$ cat src/rtl/s3g_pkg.sv
// Shared S3G protocol definitions: framing constants, parser states and CRC-8.
// Used by both the packet receiver and the packet transmitter.
package s3g_pkg;

    localparam logic [7:0] S3G_START       = 8'hD5;
    localparam int         S3G_MAX_PAYLOAD = 15;

    typedef enum logic [1:0] {
        S_IDLE,
        S_LEN,
        S_DATA,
        S_CRC
    } s3g_state_t;

    // CRC-8, polynomial x^8+x^2+x+1, MSB first, one byte per call.
    function automatic logic [7:0] nextCRC8_D8(
        input logic [7:0] data,
        input logic [7:0] crc
    );
        logic [7:0] c;
        c = crc ^ data;
        for (int i = 0; i < 8; i++) begin
            if (c[7]) c = {c[6:0], 1'b0} ^ 8'h07;
            else      c = {c[6:0], 1'b0};
        end
        return c;
    endfunction

endpackage

$ cat src/rtl/s3g_rx_if.sv
// Byte-stream input, consumer handshake and held-packet outputs of s3g_rx.
// The slave modport is the receiver; master is the byte source / consumer side.
interface s3g_rx_if;

    logic [7:0] rx_data;
    logic       rx_wr;
    logic       packet_ack;
    logic       packet_ready;
    logic [7:0] payload_len;
    logic [7:0] buf0;
    logic [7:0] buf1;
    logic [7:0] buf2;
    logic [7:0] buf3;
    logic [7:0] buf4;
    logic [7:0] buf5;
    logic [7:0] buf6;
    logic [7:0] buf7;
    logic [7:0] buf8;
    logic [7:0] buf9;
    logic [7:0] buf10;
    logic [7:0] buf11;
    logic [7:0] buf12;
    logic [7:0] buf13;
    logic [7:0] buf14;
    logic [7:0] buf15;
    logic       busy;
    logic       crc_error;
    logic       len_error;
    logic       overrun;
    logic       timeout;

    modport slave (
        input  rx_data, rx_wr, packet_ack,
        output packet_ready, payload_len,
        output buf0, buf1, buf2, buf3, buf4, buf5, buf6, buf7,
        output buf8, buf9, buf10, buf11, buf12, buf13, buf14, buf15,
        output busy, crc_error, len_error, overrun, timeout
    );

    modport master (
        output rx_data, rx_wr, packet_ack,
        input  packet_ready, payload_len,
        input  buf0, buf1, buf2, buf3, buf4, buf5, buf6, buf7,
        input  buf8, buf9, buf10, buf11, buf12, buf13, buf14, buf15,
        input  busy, crc_error, len_error, overrun, timeout
    );

endinterface

$ cat src/rtl/s3g_rx.sv
// S3G packet receiver: frames D5/len/payload/CRC-8 and holds the last good payload.
// Define S3G_RX_TIMEOUT_EN to build the inter-byte timeout counter.
module s3g_rx
    import s3g_pkg::*;
#(
    parameter int unsigned TIMEOUT_CYCLES = 100000
) (
    input  logic       clk,
    input  logic       rst,
    s3g_rx_if.slave    bus
);

    s3g_state_t state, state_d;

    logic [3:0] len_q;
    logic [3:0] cnt;
    logic [7:0] crc;
    logic [7:0] work [16];
    logic [7:0] obuf [16];
    logic [7:0] out_len;
    logic       ready_q;
    logic       crc_err_q, len_err_q, ovr_q;

    logic       start_len, take_data, accept;
    logic       crc_err_d, len_err_d, ovr_d;
    logic       expire;
    logic       busy;

    assign busy = (state != S_IDLE);

    always_ff @(posedge clk) begin
        if (rst) state <= S_IDLE;
        else     state <= state_d;
    end

    always_comb begin
        state_d   = state;
        start_len = 1'b0;
        take_data = 1'b0;
        accept    = 1'b0;
        crc_err_d = 1'b0;
        len_err_d = 1'b0;
        ovr_d     = 1'b0;
        if (bus.rx_wr) begin
            unique case (state)
                S_IDLE: begin
                    if (bus.rx_data == S3G_START) state_d = S_LEN;
                end
                S_LEN: begin
                    if (bus.rx_data > 8'(S3G_MAX_PAYLOAD)) begin
                        len_err_d = 1'b1;
                        state_d   = S_IDLE;
                    end else begin
                        start_len = 1'b1;
                        state_d   = (bus.rx_data == 8'd0) ? S_CRC : S_DATA;
                    end
                end
                S_DATA: begin
                    take_data = 1'b1;
                    if (cnt == len_q - 4'd1) state_d = S_CRC;
                end
                S_CRC: begin
                    state_d = S_IDLE;
                    if (bus.rx_data != crc)                 crc_err_d = 1'b1;
                    else if (!ready_q || bus.packet_ack)    accept    = 1'b1;
                    else                                    ovr_d     = 1'b1;
                end
                default: state_d = S_IDLE;
            endcase
        end else if (expire) begin
            state_d = S_IDLE;
        end
    end

    always_ff @(posedge clk) begin
        if (rst) begin
            len_q     <= 4'd0;
            cnt       <= 4'd0;
            crc       <= 8'd0;
            work      <= '{default: 8'h00};
            obuf      <= '{default: 8'h00};
            out_len   <= 8'd0;
            ready_q   <= 1'b0;
            crc_err_q <= 1'b0;
            len_err_q <= 1'b0;
            ovr_q     <= 1'b0;
        end else begin
            crc_err_q <= crc_err_d;
            len_err_q <= len_err_d;
            ovr_q     <= ovr_d;
            if (start_len) begin
                len_q <= bus.rx_data[3:0];
                cnt   <= 4'd0;
                crc   <= 8'd0;
                work  <= '{default: 8'h00};
            end
            if (take_data) begin
                work[cnt] <= bus.rx_data;
                crc       <= nextCRC8_D8(bus.rx_data, crc);
                cnt       <= cnt + 4'd1;
            end
            // An ack in the same cycle as a good CRC frees the slot for it.
            if (accept) begin
                obuf    <= work;
                out_len <= {4'd0, len_q};
                ready_q <= 1'b1;
            end else if (bus.packet_ack) begin
                ready_q <= 1'b0;
            end
        end
    end

`ifdef S3G_RX_TIMEOUT_EN
    localparam int TW = $clog2(TIMEOUT_CYCLES + 1);

    logic [TW-1:0] tmr;
    logic          to_q;

    assign expire = busy && (tmr == TW'(TIMEOUT_CYCLES - 1));

    always_ff @(posedge clk) begin
        if (rst) begin
            tmr  <= '0;
            to_q <= 1'b0;
        end else begin
            to_q <= expire && !bus.rx_wr;
            if (bus.rx_wr || !busy || expire) tmr <= '0;
            else                              tmr <= tmr + 1'b1;
        end
    end

    assign bus.timeout = to_q;
`else
    logic unused_cfg;

    assign unused_cfg  = ^TIMEOUT_CYCLES;
    assign expire      = 1'b0;
    assign bus.timeout = 1'b0;
`endif

    assign bus.busy         = busy;
    assign bus.packet_ready = ready_q;
    assign bus.payload_len  = out_len;
    assign bus.crc_error    = crc_err_q;
    assign bus.len_error    = len_err_q;
    assign bus.overrun      = ovr_q;

    assign bus.buf0  = obuf[0];
    assign bus.buf1  = obuf[1];
    assign bus.buf2  = obuf[2];
    assign bus.buf3  = obuf[3];
    assign bus.buf4  = obuf[4];
    assign bus.buf5  = obuf[5];
    assign bus.buf6  = obuf[6];
    assign bus.buf7  = obuf[7];
    assign bus.buf8  = obuf[8];
    assign bus.buf9  = obuf[9];
    assign bus.buf10 = obuf[10];
    assign bus.buf11 = obuf[11];
    assign bus.buf12 = obuf[12];
    assign bus.buf13 = obuf[13];
    assign bus.buf14 = obuf[14];
    assign bus.buf15 = obuf[15];

endmodule

$ cat src/flat_wrapper.sv
// flat-port wrapper written by rule: the top's interface ports become plain ports
module s3g_rx_flat import s3g_pkg::*;
#(
    parameter int unsigned TIMEOUT_CYCLES = 100000
)
  (clk, rst, bus_rx_data, bus_rx_wr, bus_packet_ack, bus_packet_ready, bus_payload_len, bus_buf0, bus_buf1, bus_buf2, bus_buf3, bus_buf4, bus_buf5, bus_buf6, bus_buf7, bus_buf8, bus_buf9, bus_buf10, bus_buf11, bus_buf12, bus_buf13, bus_buf14, bus_buf15, bus_busy, bus_crc_error, bus_len_error, bus_overrun, bus_timeout);
  s3g_rx_if bus_i ();
  input  logic clk;
  input  logic rst;
  input wire logic [$bits(bus_i.rx_data)-1:0] bus_rx_data;
  input wire logic [$bits(bus_i.rx_wr)-1:0] bus_rx_wr;
  input wire logic [$bits(bus_i.packet_ack)-1:0] bus_packet_ack;
  output wire logic [$bits(bus_i.packet_ready)-1:0] bus_packet_ready;
  output wire logic [$bits(bus_i.payload_len)-1:0] bus_payload_len;
  output wire logic [$bits(bus_i.buf0)-1:0] bus_buf0;
  output wire logic [$bits(bus_i.buf1)-1:0] bus_buf1;
  output wire logic [$bits(bus_i.buf2)-1:0] bus_buf2;
  output wire logic [$bits(bus_i.buf3)-1:0] bus_buf3;
  output wire logic [$bits(bus_i.buf4)-1:0] bus_buf4;
  output wire logic [$bits(bus_i.buf5)-1:0] bus_buf5;
  output wire logic [$bits(bus_i.buf6)-1:0] bus_buf6;
  output wire logic [$bits(bus_i.buf7)-1:0] bus_buf7;
  output wire logic [$bits(bus_i.buf8)-1:0] bus_buf8;
  output wire logic [$bits(bus_i.buf9)-1:0] bus_buf9;
  output wire logic [$bits(bus_i.buf10)-1:0] bus_buf10;
  output wire logic [$bits(bus_i.buf11)-1:0] bus_buf11;
  output wire logic [$bits(bus_i.buf12)-1:0] bus_buf12;
  output wire logic [$bits(bus_i.buf13)-1:0] bus_buf13;
  output wire logic [$bits(bus_i.buf14)-1:0] bus_buf14;
  output wire logic [$bits(bus_i.buf15)-1:0] bus_buf15;
  output wire logic [$bits(bus_i.busy)-1:0] bus_busy;
  output wire logic [$bits(bus_i.crc_error)-1:0] bus_crc_error;
  output wire logic [$bits(bus_i.len_error)-1:0] bus_len_error;
  output wire logic [$bits(bus_i.overrun)-1:0] bus_overrun;
  output wire logic [$bits(bus_i.timeout)-1:0] bus_timeout;
  assign bus_i.rx_data = bus_rx_data;
  assign bus_i.rx_wr = bus_rx_wr;
  assign bus_i.packet_ack = bus_packet_ack;
  assign bus_packet_ready = bus_i.packet_ready;
  assign bus_payload_len = bus_i.payload_len;
  assign bus_buf0 = bus_i.buf0;
  assign bus_buf1 = bus_i.buf1;
  assign bus_buf2 = bus_i.buf2;
  assign bus_buf3 = bus_i.buf3;
  assign bus_buf4 = bus_i.buf4;
  assign bus_buf5 = bus_i.buf5;
  assign bus_buf6 = bus_i.buf6;
  assign bus_buf7 = bus_i.buf7;
  assign bus_buf8 = bus_i.buf8;
  assign bus_buf9 = bus_i.buf9;
  assign bus_buf10 = bus_i.buf10;
  assign bus_buf11 = bus_i.buf11;
  assign bus_buf12 = bus_i.buf12;
  assign bus_buf13 = bus_i.buf13;
  assign bus_buf14 = bus_i.buf14;
  assign bus_buf15 = bus_i.buf15;
  assign bus_busy = bus_i.busy;
  assign bus_crc_error = bus_i.crc_error;
  assign bus_len_error = bus_i.len_error;
  assign bus_overrun = bus_i.overrun;
  assign bus_timeout = bus_i.timeout;
  s3g_rx #(.TIMEOUT_CYCLES(TIMEOUT_CYCLES)) u_core (.clk(clk), .rst(rst), .bus(bus_i));
endmodule
$ cat config.mk
export PLATFORM = asap7
export DESIGN_NAME = s3g_rx_flat
export DESIGN_NICKNAME = d
export VERILOG_FILES = /design/src/rtl/s3g_pkg.sv /design/src/rtl/s3g_rx_if.sv /design/src/rtl/s3g_rx.sv /design/src/flat_wrapper.sv
export SDC_FILE = /design/constraint.sdc
export NUM_CORES = 1
export LEC_CHECK = 0
export BUFFER_PORTS_ARGS = -buffer_cell BUFx3_ASAP7_75t_R
export CAP_MARGIN = 10
export CORE_MARGIN = 1
export CORE_UTILIZATION = 35
export CORNER = TC
export CTS_BUF_LIST = BUFx2_ASAP7_75t_R BUFx4_ASAP7_75t_R BUFx8_ASAP7_75t_R
export DETAILED_ROUTE_END_ITERATION = 7
export PLACE_DENSITY_LB_ADDON = 0.1
export SLEW_MARGIN = 20
export SYNTH_ARGS = -nofsm -noshare
export SYNTH_HDL_FRONTEND = slang
export SYNTH_SLANG_ARGS = --single-unit
$ cat constraint.sdc
# times in ps, capacitances in fF
create_clock -name clk -period 360 [get_ports clk]
set_input_delay 18 -clock clk [delete_from_list [all_inputs] [get_ports clk]]
set_output_delay 18 -clock clk [all_outputs]
set_load 1 [all_outputs]
; Word-level counts from Yosys, hierarchy flattened
; Cells that the tools add are included.
[totals]
latchBits = 0
rom_bits = 0
input_bits = 12
output_inout_bits = 142
mem_bits_rw = 0
wordCells = 131
reg_bits = 282
mem_count = 0
[op_classes]
n_mul = 0
n_div = 0
n_bitwise = 13
n_reduce_logical = 12
n_lt_le_gt_ge = 3
n_addsub = 2
n_eq_ne = 8
muxes = 52
n_shift = 0
[ops]
columns = op, count
row1 = 128-bit 2-to-1 mux, 3
row2 = 8-bit 2-to-1 mux, 17
row3 = 128-bit bitwise mux, 1
row4 = 8-bit demux with 4-bit select, 1
row5 = 3-bit 2-to-1 mux, 8
row6 = 3-bit inverter, 8
row7 = 1-bit 2-to-1 mux, 15
row8 = "8-bit == test, second input constant", 1
row9 = "8-bit by 4-bit > comparator with 1-bit output, second input constant", 1
row10 = 8-bit zero test, 1
row11 = 2-bit 2-to-1 mux, 4
row12 = 4-bit 2-to-1 mux, 2
row13 = 8-bit != test, 1
row14 = 2-bit one-hot mux with 4 select lines, 1
row15 = 8-bit XOR, 1
row16 = 2-bit nonzero test, 3
row17 = 3-bit OR reduction, 2
row18 = "5-bit >= comparator, second input constant", 1
row19 = "5-bit by 1-bit less-than comparator with 1-bit output, second input constant", 1
row20 = 4-bit inverter with 5-bit output, 1
row21 = "4-bit by 1-bit adder with 4-bit output, second input constant", 1
row22 = "2-bit == test, second input constant", 2
row23 = 4-bit == test, 1
row24 = "2-bit by 1-bit != test with 1-bit output, second input constant", 2
row25 = 9 further kinds, 11

; Logic depth before layout (Yosys ltp)
; Gate-level depths: netlist of run 1.
[logic_depth]
depth_word = 32
ltp_mapped = 9
depth_no_buf = 5

; Worst setup path before layout of run 1
; OpenSTA, ideal clock, no wires.
[synth_timing]
path_type = register to register
startpoint = register u_core.crc[0]
endpoint = register u_core.obuf (netlist bit u_core.bus.buf9[4])
path_stages_with_launch = 8
setup_time_ps = 20.1
synth_period_minus_slack_ps = 294.7
path_buffers = 3
required_ps = 339.9
t_arrival_ps = 274.6
path_slack_ps = 65.3
path_cell_list = DFFHQNx1 > XOR2x1 > AND4x1 > AND3x1 > BUFx6f > BUFx4f > BUFx3 > OA211x2
[synth_between]
elab_chain_len = 4
[synth_lines]
columns = item, line
row1 = from (decl), s3g_rx.sv:17  ; logic [7:0] crc;
row2 = from (signal assigned), s3g_rx.sv:99  ; crc <= nextCRC8_D8(bus.rx_data, crc);
row3 = 8-bit != test, s3g_rx.sv:64  ; if (bus.rx_data != crc) crc_err_d = 1'b1;
row4 = 1-bit 2-to-1 mux, s3g_rx.sv:64
row5 = 1-bit 2-to-1 mux, s3g_rx.sv:45  ; unique case (state)
row6 = 1-bit 2-to-1 mux, s3g_rx.sv:44  ; if (bus.rx_wr) begin
row7 = to (signal assigned), s3g_rx.sv:104  ; obuf <= work;
row8 = to (decl), s3g_rx.sv:19  ; logic [7:0] obuf [16];
; No other way between the ends.
; A chain may end at the register's enable or synchronous reset.

; Worst setup path after layout of run 1
[layout_timing]
startpoint = register u_core.crc[2]
endpoint = register u_core.obuf (netlist bit u_core.bus.buf15[0])
; Same word-level chain as after synthesis.

==> run metrics, run 1 <==
Port Buffers between 100 and 150; Crit Path Max Fanout 43; Core ar. approximately 510 um2; switching power total between 0.3 and 0.4 mW; Hold Fails Final Rpt 0; WP depth 7; nets between 1,000 and 1,500; crit path launch u_core.crc[2]; DRC viols 0; Setup crit start kind register; endpoints failing setup 0; GPL Wtd Cong 0.5343; CTS tree done; die width 24.61 um; Design Area, Final around 200 um2; worst path cell trace XOR2x1 -> AND4x2 -> AND3x1 -> BUFx6f -> BUFx6f -> NAND2x1 -> OA211x2; first-pass GRT wire length around 6.0 mm; final setup TNS 0 ps; Worst-path clk slew about 15 ps; Hold WC Path Type input pin to register; commonest non-fill, non-tap cells in the layout DFFHQNx1 (282), NAND2x1 (239), BUFx3 (178), INVx1 (172), OA211x2 (140); H-tree depth 2; CTS sink count about 280; worst endpoint data arrival time approximately 400 ps; slowest CP cell DFFHQNx1; CTS root buffer BUFx8; Layout fillers 2,528; Starting Density 0.3536; largest net degree at the start of global routing 67; hold slack 7.281 ps; Die Y around 25 um; minimum clock period about 330 ps; synthesized instance count 1,355; number of buffers created by CTS 37; hold depth 5; Setup Skew slightly above 5 ps; via density per instance 6.856; register with the most flip-flops u_core.work; Top Ports around 150; WP buf/inv 2; maxcap violations 0; post-synth top area cell DFFHQNx1; M4 WL a little under 300 um; Sequential Power Share 0.517; top-area cell type share of the netlist area 0.4597; Pleak 216.1 nW; #FFs+latches synth between 200 and 300; Gate power share 0.033; Post-Synthesis Cell Area approximately 180 um2; unrepaired setup endpoints after global routing no; Storage cell area approximately 82 um2; Resized Gates After CTS 0; relative slew slack 0.4361; f_max 3014 MHz; drt wl/cell 2.374 um; ANT nets after route 0; reg2reg path depth 7; Netlist cell types 34; DRT M2 WL approximately 1.8 mm; setup slack at placement roughly 38 ps; PwrDens around 8900 nW/um2; Slew @ Worst Pin 180.4 ps; max FFs per register 128; Power Internal between 1 and 1.5 mW; Sw Ratio 0.2107; Seq/Total Area, Yosys 0.4597; top cell family by delay on the critical path simple AND/OR/NAND/NOR gates; via count around 11,000; clock share of power 0.451; worst reg2reg startpoint u_core.crc[2]; FP Rows slightly above 80; drt total wl 3.977 mm; most frequent CP cell BUFx6f; placed cells 1,595; status complete, no violations; CTS Buffer Depth 3; worst setup path end u_core.bus.buf15[0]; reg2reg end u_core.bus.buf15[0]; VDD IR max just under 0.003 V; commonest non-fill, non-tap cell in the layout DFFHQNx1; area taken by multi-input logic gates a little under 80 um2; Max stage delay on crit path 73 ps; Setup Crit Path Kind register to register; Die Area around 600 um2; DP HPWL about 2.6 mm; area grow syn2layout 12.72%; Post-DP Area approximately 190 um2; global route overflow 0; setup slack after layout ~28 ps; Final Non-Filler Cells about 1,700; first drt pass iteration count 4; Yosys warnings 1; ANT cells 0; Initial DRC Count between 200 and 250; CP endpoint kind register; Slew Limit Fails 0; Clock Latency Late Sink 84 ps; vias in the first global route 10,496; Tcrit/Tclk final 0.9217; M3 wire length between 1.5 and 2 mm; total track usage 0.07856; top post-synthesis cells by area DFFHQNx1 (46%), NAND2x1 (12%), OA211x2 (9.1%), INVx1 (4.2%), OA21x2 (4.1%); worst reg2reg setup slack approximately 28 ps; share of layout cells above drive strength 1 0.3711; required time worst endpoint between 400 and 500 ps; Avg Synthesized Cell Area approximately 0.13 um2
-- final cells by class --
cell class                 instances  area share
tie                                5    0.001085
multi-input combinational        778      0.3914
clock inverter                     4    0.001302
timing repair buffer             204     0.09068
sequential                       282      0.4078
tap                              166     0.02401
clock buffer                      61     0.04534
inverter                         175     0.03833
-- cell usage after synthesis --
master    number
AND5x2         2
AO22x1        24
OA21x2        72
BUFx3         30
OA31x2         1
AND4x2         1
AO21x1         5
BUFx12f        4
OR4x1          6
NOR3x1         2
AND4x1         7
TIELOx1        1
AOI211x1       1
OR3x1         57
BUFx2         83
OA211x2      140
AND5x1        11
XOR2x1         2
INVx1        173
XNOR2x2       14
NOR2x1        81
INVx2          2
AND2x2        38
OR5x1          1
OR2x2         10
DFFHQNx1     282
AOI21x1       44
AND3x1         8
OAI22x1        1
BUFx4f         1
BUFx6f         1
NAND3x1        1
XOR2x2        10
NAND2x1      239
-- routing by layer --
metal | vias up | share of wire | track usage
M1 | 4635 | - | -
M2 | 6249 | 0.45 | 0.1981
M3 | 475 | 0.45 | 0.1435
M4 | 125 | 0.075 | 0.02676
M5 | 0 | 0.027 | 0.01739
M6 | 0 | 0 | 0
M7 | - | 0 | 0
-- worst register-to-register path, stage by stage (launching register included) --
cell	delay (ps)
DFFHQNx1	73
XOR2x1	34
AND4x2	46
AND3x1	37
BUFx6f	26
BUFx6f	36
NAND2x1	36
OA211x2	38
-- cells by family (layout without fill, tap and decap cells) --
logic type / Yosys count / in the layout / synth area share
AOI/OAI and AO/OA: 288 / 288 / 0.1841
DFF: 282 / 282 / 0.4597
and+or+nand+nor: 464 / 464 / 0.2336
other: 1 / 5 / 0.0002445
buffers and inverters: 294 / 444 / 0.09879
xor gates and xnor gates: 26 / 26 / 0.02348
-- through the flow --
step	util	total power, mW
after floorplan	-	1.008
after global placement	0.3778	1.019
after detailed placement	0.3778	1.018
final	0.3986	1.804
after CTS	0.3986	1.821
after global routing	0.3986	1.856
-- repair_timing --
item	CTS	global route
setup buffers	0	0
setup endpoints to repair	0	0
hold endpoints to repair	23	0
hold buffers	15	0
-- power groups by stage --
stage,Clock [mW],Combinational (mW),Sequential (mW)
final,0.813,0.0591,0.932
after global routing,0.864,0.0625,0.930
after CTS,0.829,0.0602,0.932
after detailed placement,0,0.0575,0.961
after global placement,0,0.0577,0.961
after floorplan,0,0.0475,0.961
-- how the worst min path moves through the flow --
stage	startpoint	end	slack (ps)
global placement	bus_packet_ack	u_core.bus.packet_ready	53
CTS	bus_packet_ack	u_core.bus.overrun	3
detailed placement	bus_packet_ack	u_core.bus.packet_ready	52
global route	bus_packet_ack	u_core.bus.overrun	4
finish	bus_rx_data[7]	u_core.work[39]	7
floorplan	bus_packet_ack	u_core.bus.packet_ready	34
No activity file was read; power rests on OpenSTA's default activity.
==> inputs of run 2 (changes only) <==
- clock period: 360 -> 365 ps (I/O delays scaled with it)
==> run 2 against run 1 <==
Net effect:
- clock power shrank 6.8%
- die area is the same
- clock skew grew 0.32 ps
- sequential power shrank 1%
- highest routed layer unchanged
- non-clock buffer count shrank 2
- critical path depth is the same
- power shrank 3.7%
- first-iteration DRC count shrank 0.41%
- via count grew 1.3%
- flip-flop and latch count is the same
- routed wire length grew 0.75%
- critical path type unchanged
- final cell count shrank 0.30%
==> run metrics, run 2 (synthesis gave the netlist of run 1 again) <==
commonest non-fill, non-tap cells in the layout DFFHQNx1 (282), NAND2x1 (239), BUFx3 (179), INVx1 (172), OA211x2 (140); DP HPWL ~2.6 mm; Setup Crit Path Kind register to register; first drt pass iteration count 4; final setup TNS 0 ps; vias in the first global route 10,619; hold depth 5; nets ~1,500; CTS root buffer BUFx8; total track usage 0.07907; CTS sink count 282; commonest non-fill, non-tap cell in the layout DFFHQNx1; Crit Path Max Fanout 32; register with the most flip-flops u_core.work; Worst-path clk slew approximately 15 ps; worst reg2reg setup slack 31 ps; Port Buffers between 100 and 150; status complete, no violations; H-tree depth 2; reg2reg path depth 7; die width 24.61 um; unrepaired setup endpoints after global routing no; Die Y about 25 um; relative slew slack 0.4386; VDD IR max about 0.0025 V; via density per instance about 7.0; max FFs per register 128; largest net degree at the start of global routing 78; Top Ports 154; Setup Skew 5.468 ps; area grow syn2layout 12.28%; maxcap violations 0; DRC viols 0; share of layout cells above drive strength 1 0.3690; CTS Buffer Depth 3; GPL Wtd Cong about 0.54; hold endpoint u_core.bus.packet_ready; Pleak ~210 nW; Hold Fails Final Rpt 0; drt total wl about 4 mm; Tcrit/Tclk final 0.9147; required time worst endpoint 441 ps; Starting Density 0.3536; reg2reg end u_core.bus.buf3[0]; FP Rows 83; Core ar. between 500 and 600 um2; worst reg2reg startpoint u_core.crc[2]; minimum clock period about 330 ps; Clock Latency Late Sink roughly 84 ps; Slew Limit Fails 0; Setup Fix Bufs, Post-CTS 0; Design Area, Final 200.8 um2; drt wl/cell 2.399 um; Hold WC Path Type input pin to register; f_max 2995 MHz; ANT cells 0; worst endpoint data arrival time ~410 ps; PwrDens between 8000 and 9000 nW/um2; via count ~12,000; CP endpoint kind register; Slew @ Worst Pin between 150 and 200 ps; first-pass GRT wire length between 6 and 7 mm; Hold Startpoint bus_rx_data[2]; setup slack at placement around 41 ps; number of buffers created by CTS 38; Layout fillers 2,584; global route overflow 0; Setup crit start kind register; fin util 0.3970; setup slack after layout just over 30 ps; Post-DP Area approximately 190 um2; hold slack between 7 and 8 ps; Die Area 605.5 um2; ANT nets after route 0; CTS tree done; endpoints failing setup 0; Initial DRC Count 240
run 2: changes by cell type in the layout (fill, tap and decap cells not counted), sizes merged:
cell  before  now
BUF      265  260
run 2: worst max path at each step:
stage,slack (ps),endpoint,start
CTS,33,u_core.crc[5],u_core.state[0]
floorplan,70,u_core.bus.buf9[4],u_core.crc[0]
finish,31,u_core.bus.buf3[0],u_core.crc[2]
global placement,42,u_core.bus.buf2[2],u_core.crc[2]
detailed placement,41,u_core.bus.buf2[4],u_core.crc[2]
global route,21,u_core.bus.buf2[7],u_core.crc[2]
run 2: report_power, final:
part | internal, mW | total [mW] | leakage [nW] | switching [mW]
sequential | 0.920 | 0.920 | 61.6 | 0.0000293
clock | 0.427 | 0.758 | 11.2 | 0.331
combinational | 0.0175 | 0.0588 | 142 | 0.0411
run 2: area by class of cell:
type / count / area, um2 / area share
tap: 166 / 4.841 / 0.02410
timing repair buffer: 202 / 18.23 / 0.09075
inverter: 175 / 7.727 / 0.03848
multi-input combinational: 778 / 78.92 / 0.3930
tie: 5 / 0.2187 / 0.001089
clock buffer: 58 / 8.413 / 0.04189
sequential: 282 / 82.23 / 0.4095
clock inverter: 4 / 0.2479 / 0.001234
run 2: metal layers:
metal / up-vias / wire [um] / track usage / part of all wire
M1: 4630 / - / - / -
M2: 6430 / 1823 / 0.1964 / 0.45
M3: 440 / 1802 / 0.1466 / 0.45
M4: 132 / 260 / 0.02403 / 0.065
M5: 0 / 121 / 0.02103 / 0.030
M6: 0 / 0 / 0 / 0
M7: - / 0 / 0 / 0
run 2: stage by stage:
step	cells	power, mW
detailed placement	1597	1.005
CTS	1670	1.752
global placement	1597	1.006
global route	1670	1.788
finish	1670	1.736
floorplan	1359	0.9946
run 2: critical path, stage by stage, from the launching register on:
cell,delay [ps]
DFFHQNx1,72
XOR2x1,35
AND4x2,46
AND3x1,37
BUFx6f,28
BUFx6f,32
NAND2x1,15
OA211x2,38
run 2: timing repair:
item,in CTS,in global routing
endpoints found under the hold margin,26,0
setup endpoints to repair,0,0
hold buffers,11,0
resized for setup,0,0
==> inputs of run 3 (changes only) <==
- PLACE_DENSITY: default -> 0.55
- PLACE_DENSITY_LB_ADDON: 0.1 -> default
==> run 3 against run 2 <==
Net effect:
- final cell count shrank 0.30%
- final area grew 0.57%
- combinational power is essentially flat
- clock-buffer cell count is the same
- fmax shrank 3.2%
- first-iteration DRC count grew 0.83%
- power grew 2.2%
- register-to-register slack lost 11 ps
- critical path type unchanged
==> run metrics, run 3 (synthesis gave the netlist of run 1 again) <==
required time worst endpoint about 440 ps; CTS Buffer Depth 3; unrepaired setup endpoints after global routing no; Post-DP Area around 190 um2; Worst-path clk slew around 15 ps; share of layout cells above drive strength 1 0.3669; Core ar. between 500 and 600 um2; commonest non-fill, non-tap cell in the layout DFFHQNx1; Setup Skew a little under 6 ps; final setup TNS 0 ps; DRT M2 WL 1.764 mm; minimum clock period 344.9 ps; global route overflow 0; VDD IR max approximately 0.0029 V; drt wl/cell roughly 2.3 um; setup slack at placement between 40 and 50 ps; Clock Latency Late Sink ~85 ps; worst reg2reg setup slack roughly 20 ps; nets around 1,500; Resized Gates After CTS 0; total track usage 0.07707; f_max approximately 2900 MHz; worst path cell trace XOR2x1 -> AND4x2 -> AND3x1 -> BUFx24 -> NAND2x1 -> OA211x2; setup slack after layout 20.09 ps; Top Ports 154; first-pass GRT wire length between 5 and 6 mm; worst endpoint data arrival time around 420 ps; Crit Path Max Fanout 69; CTS root buffer BUFx8; Die Y 24.61 um; GPL Wtd Cong 0.5421; Final Non-Filler Cells about 1,700; Pleak roughly 220 nW; CTS sink count 282; Max stage delay on crit path about 73 ps; register with the most flip-flops u_core.work; Hold Fails Final Rpt 0; Slew @ Worst Pin 176.4 ps; Power Internal 1.395 mW; number of buffers created by CTS 37; vias in the first global route around 11,000; Sequential Power Share 0.518; Design Area, Final between 200 and 250 um2; Slew Limit Fails 0; M3 wire length between 1.5 and 2 mm; Setup crit start kind register; die width approximately 25 um; DRC viols 0; placed cells 1,589; switching power total 0.3799 mW; drt total wl approximately 3.9 mm; Setup Fix Bufs, Post-CTS 0; Hold WC Path Type input pin to register; endpoints failing setup 0; M4 WL about 280 um; fin util 0.3993; Initial DRC Count 242; status complete, no violations; CTS tree done; largest net degree at the start of global routing roughly 110; Sw Ratio 0.2141; first drt pass iteration count 4; Hold-fix buffers, CTS 6; ANT cells 0; Die Area between 600 and 700 um2; H-tree depth 2; Port Buffers around 150; ANT nets after route 0; FP Rows 83; Tcrit/Tclk final 0.9450; CP endpoint kind register; PwrDens around 8800 nW/um2; Starting Density 0.3536; max FFs per register ~130; relative slew slack 0.4486; area grow syn2layout 12.92%; Gate power share 0.033; clock share of power 0.449; via count about 12,000; commonest non-fill, non-tap cells in the layout DFFHQNx1 (282), NAND2x1 (239), INVx1 (172), BUFx3 (169), OA211x2 (140); maxcap violations 0; Setup Crit Path Kind register to register; slowest CP cell DFFHQNx1; hold slack around 4 ps; via density per instance about 6.9; Overall Power about 1.8 mW; DP HPWL 2.456 mm
[run 3: changes by cell type in the layout (fill, tap and decap cells not counted)]
cell,change
BUFx2,-7
BUFx24,+3
INVx3,+1
BUFx10,+1
INVx4,+2
INVx2,+1
BUFx8,+4
BUFx4,-1
BUFx3,-10
BUFx4f,+1
[run 3: final cells by class]
class,instances,area (um2)
flip-flops and latches,282,82.23
clock inverters,8,0.5540
well taps,166,4.841
inverters,175,7.727
fillers,2492,303.9
tie cells,5,0.2187
multi-input cells,778,78.92
repair buffers,193,18.66
clock buffers,58,8.821
[run 3: path summary, 6_finish.rpt]
check	startpoint	to	cells past startpoint
setup / recovery	u_core.crc[2]	u_core.bus.buf13[7]	6
hold / removal	rst	u_core.work[99]	5
setup reg to reg	u_core.crc[2]	u_core.bus.buf13[7]	6
hold reg to reg	u_core.crc[5]	u_core.crc[5]	1
[run 3: worst max-delay path, delay by kind of cell (launching register included)]
family,cells,cell delay [ps]
flip-flops,1,73
XOR/XNOR,1,33
buffers and inverters,1,37
AND/OR/NAND/NOR,3,112
AO/OA/AOI/OAI,1,41
[run 3: power groups by stage]
stage	sequential, mW	combinational, mW	clock [mW]
2_1_floorplan	0.948	0.0469	0
3_3_place_gp	0.948	0.0557	0
3_5_place_dp	0.948	0.0556	0
4_1_cts	0.919	0.0565	0.811
5_1_grt	0.917	0.0622	0.845
6_report	0.919	0.0587	0.797
[run 3: metal layers]
| layer | vias to the layer above | track usage | part of all wire |
|---|---|---|---|
| M1 | 4615 | - | - |
| M4 | 139 | 0.02771 | 0.072 |
| M5 | 0 | 0.01693 | 0.028 |
| M6 | 0 | 0 | 0 |
| M2 | 6302 | 0.1917 | 0.45 |
| M7 | - | 0 | 0 |
| M3 | 468 | 0.1420 | 0.45 |
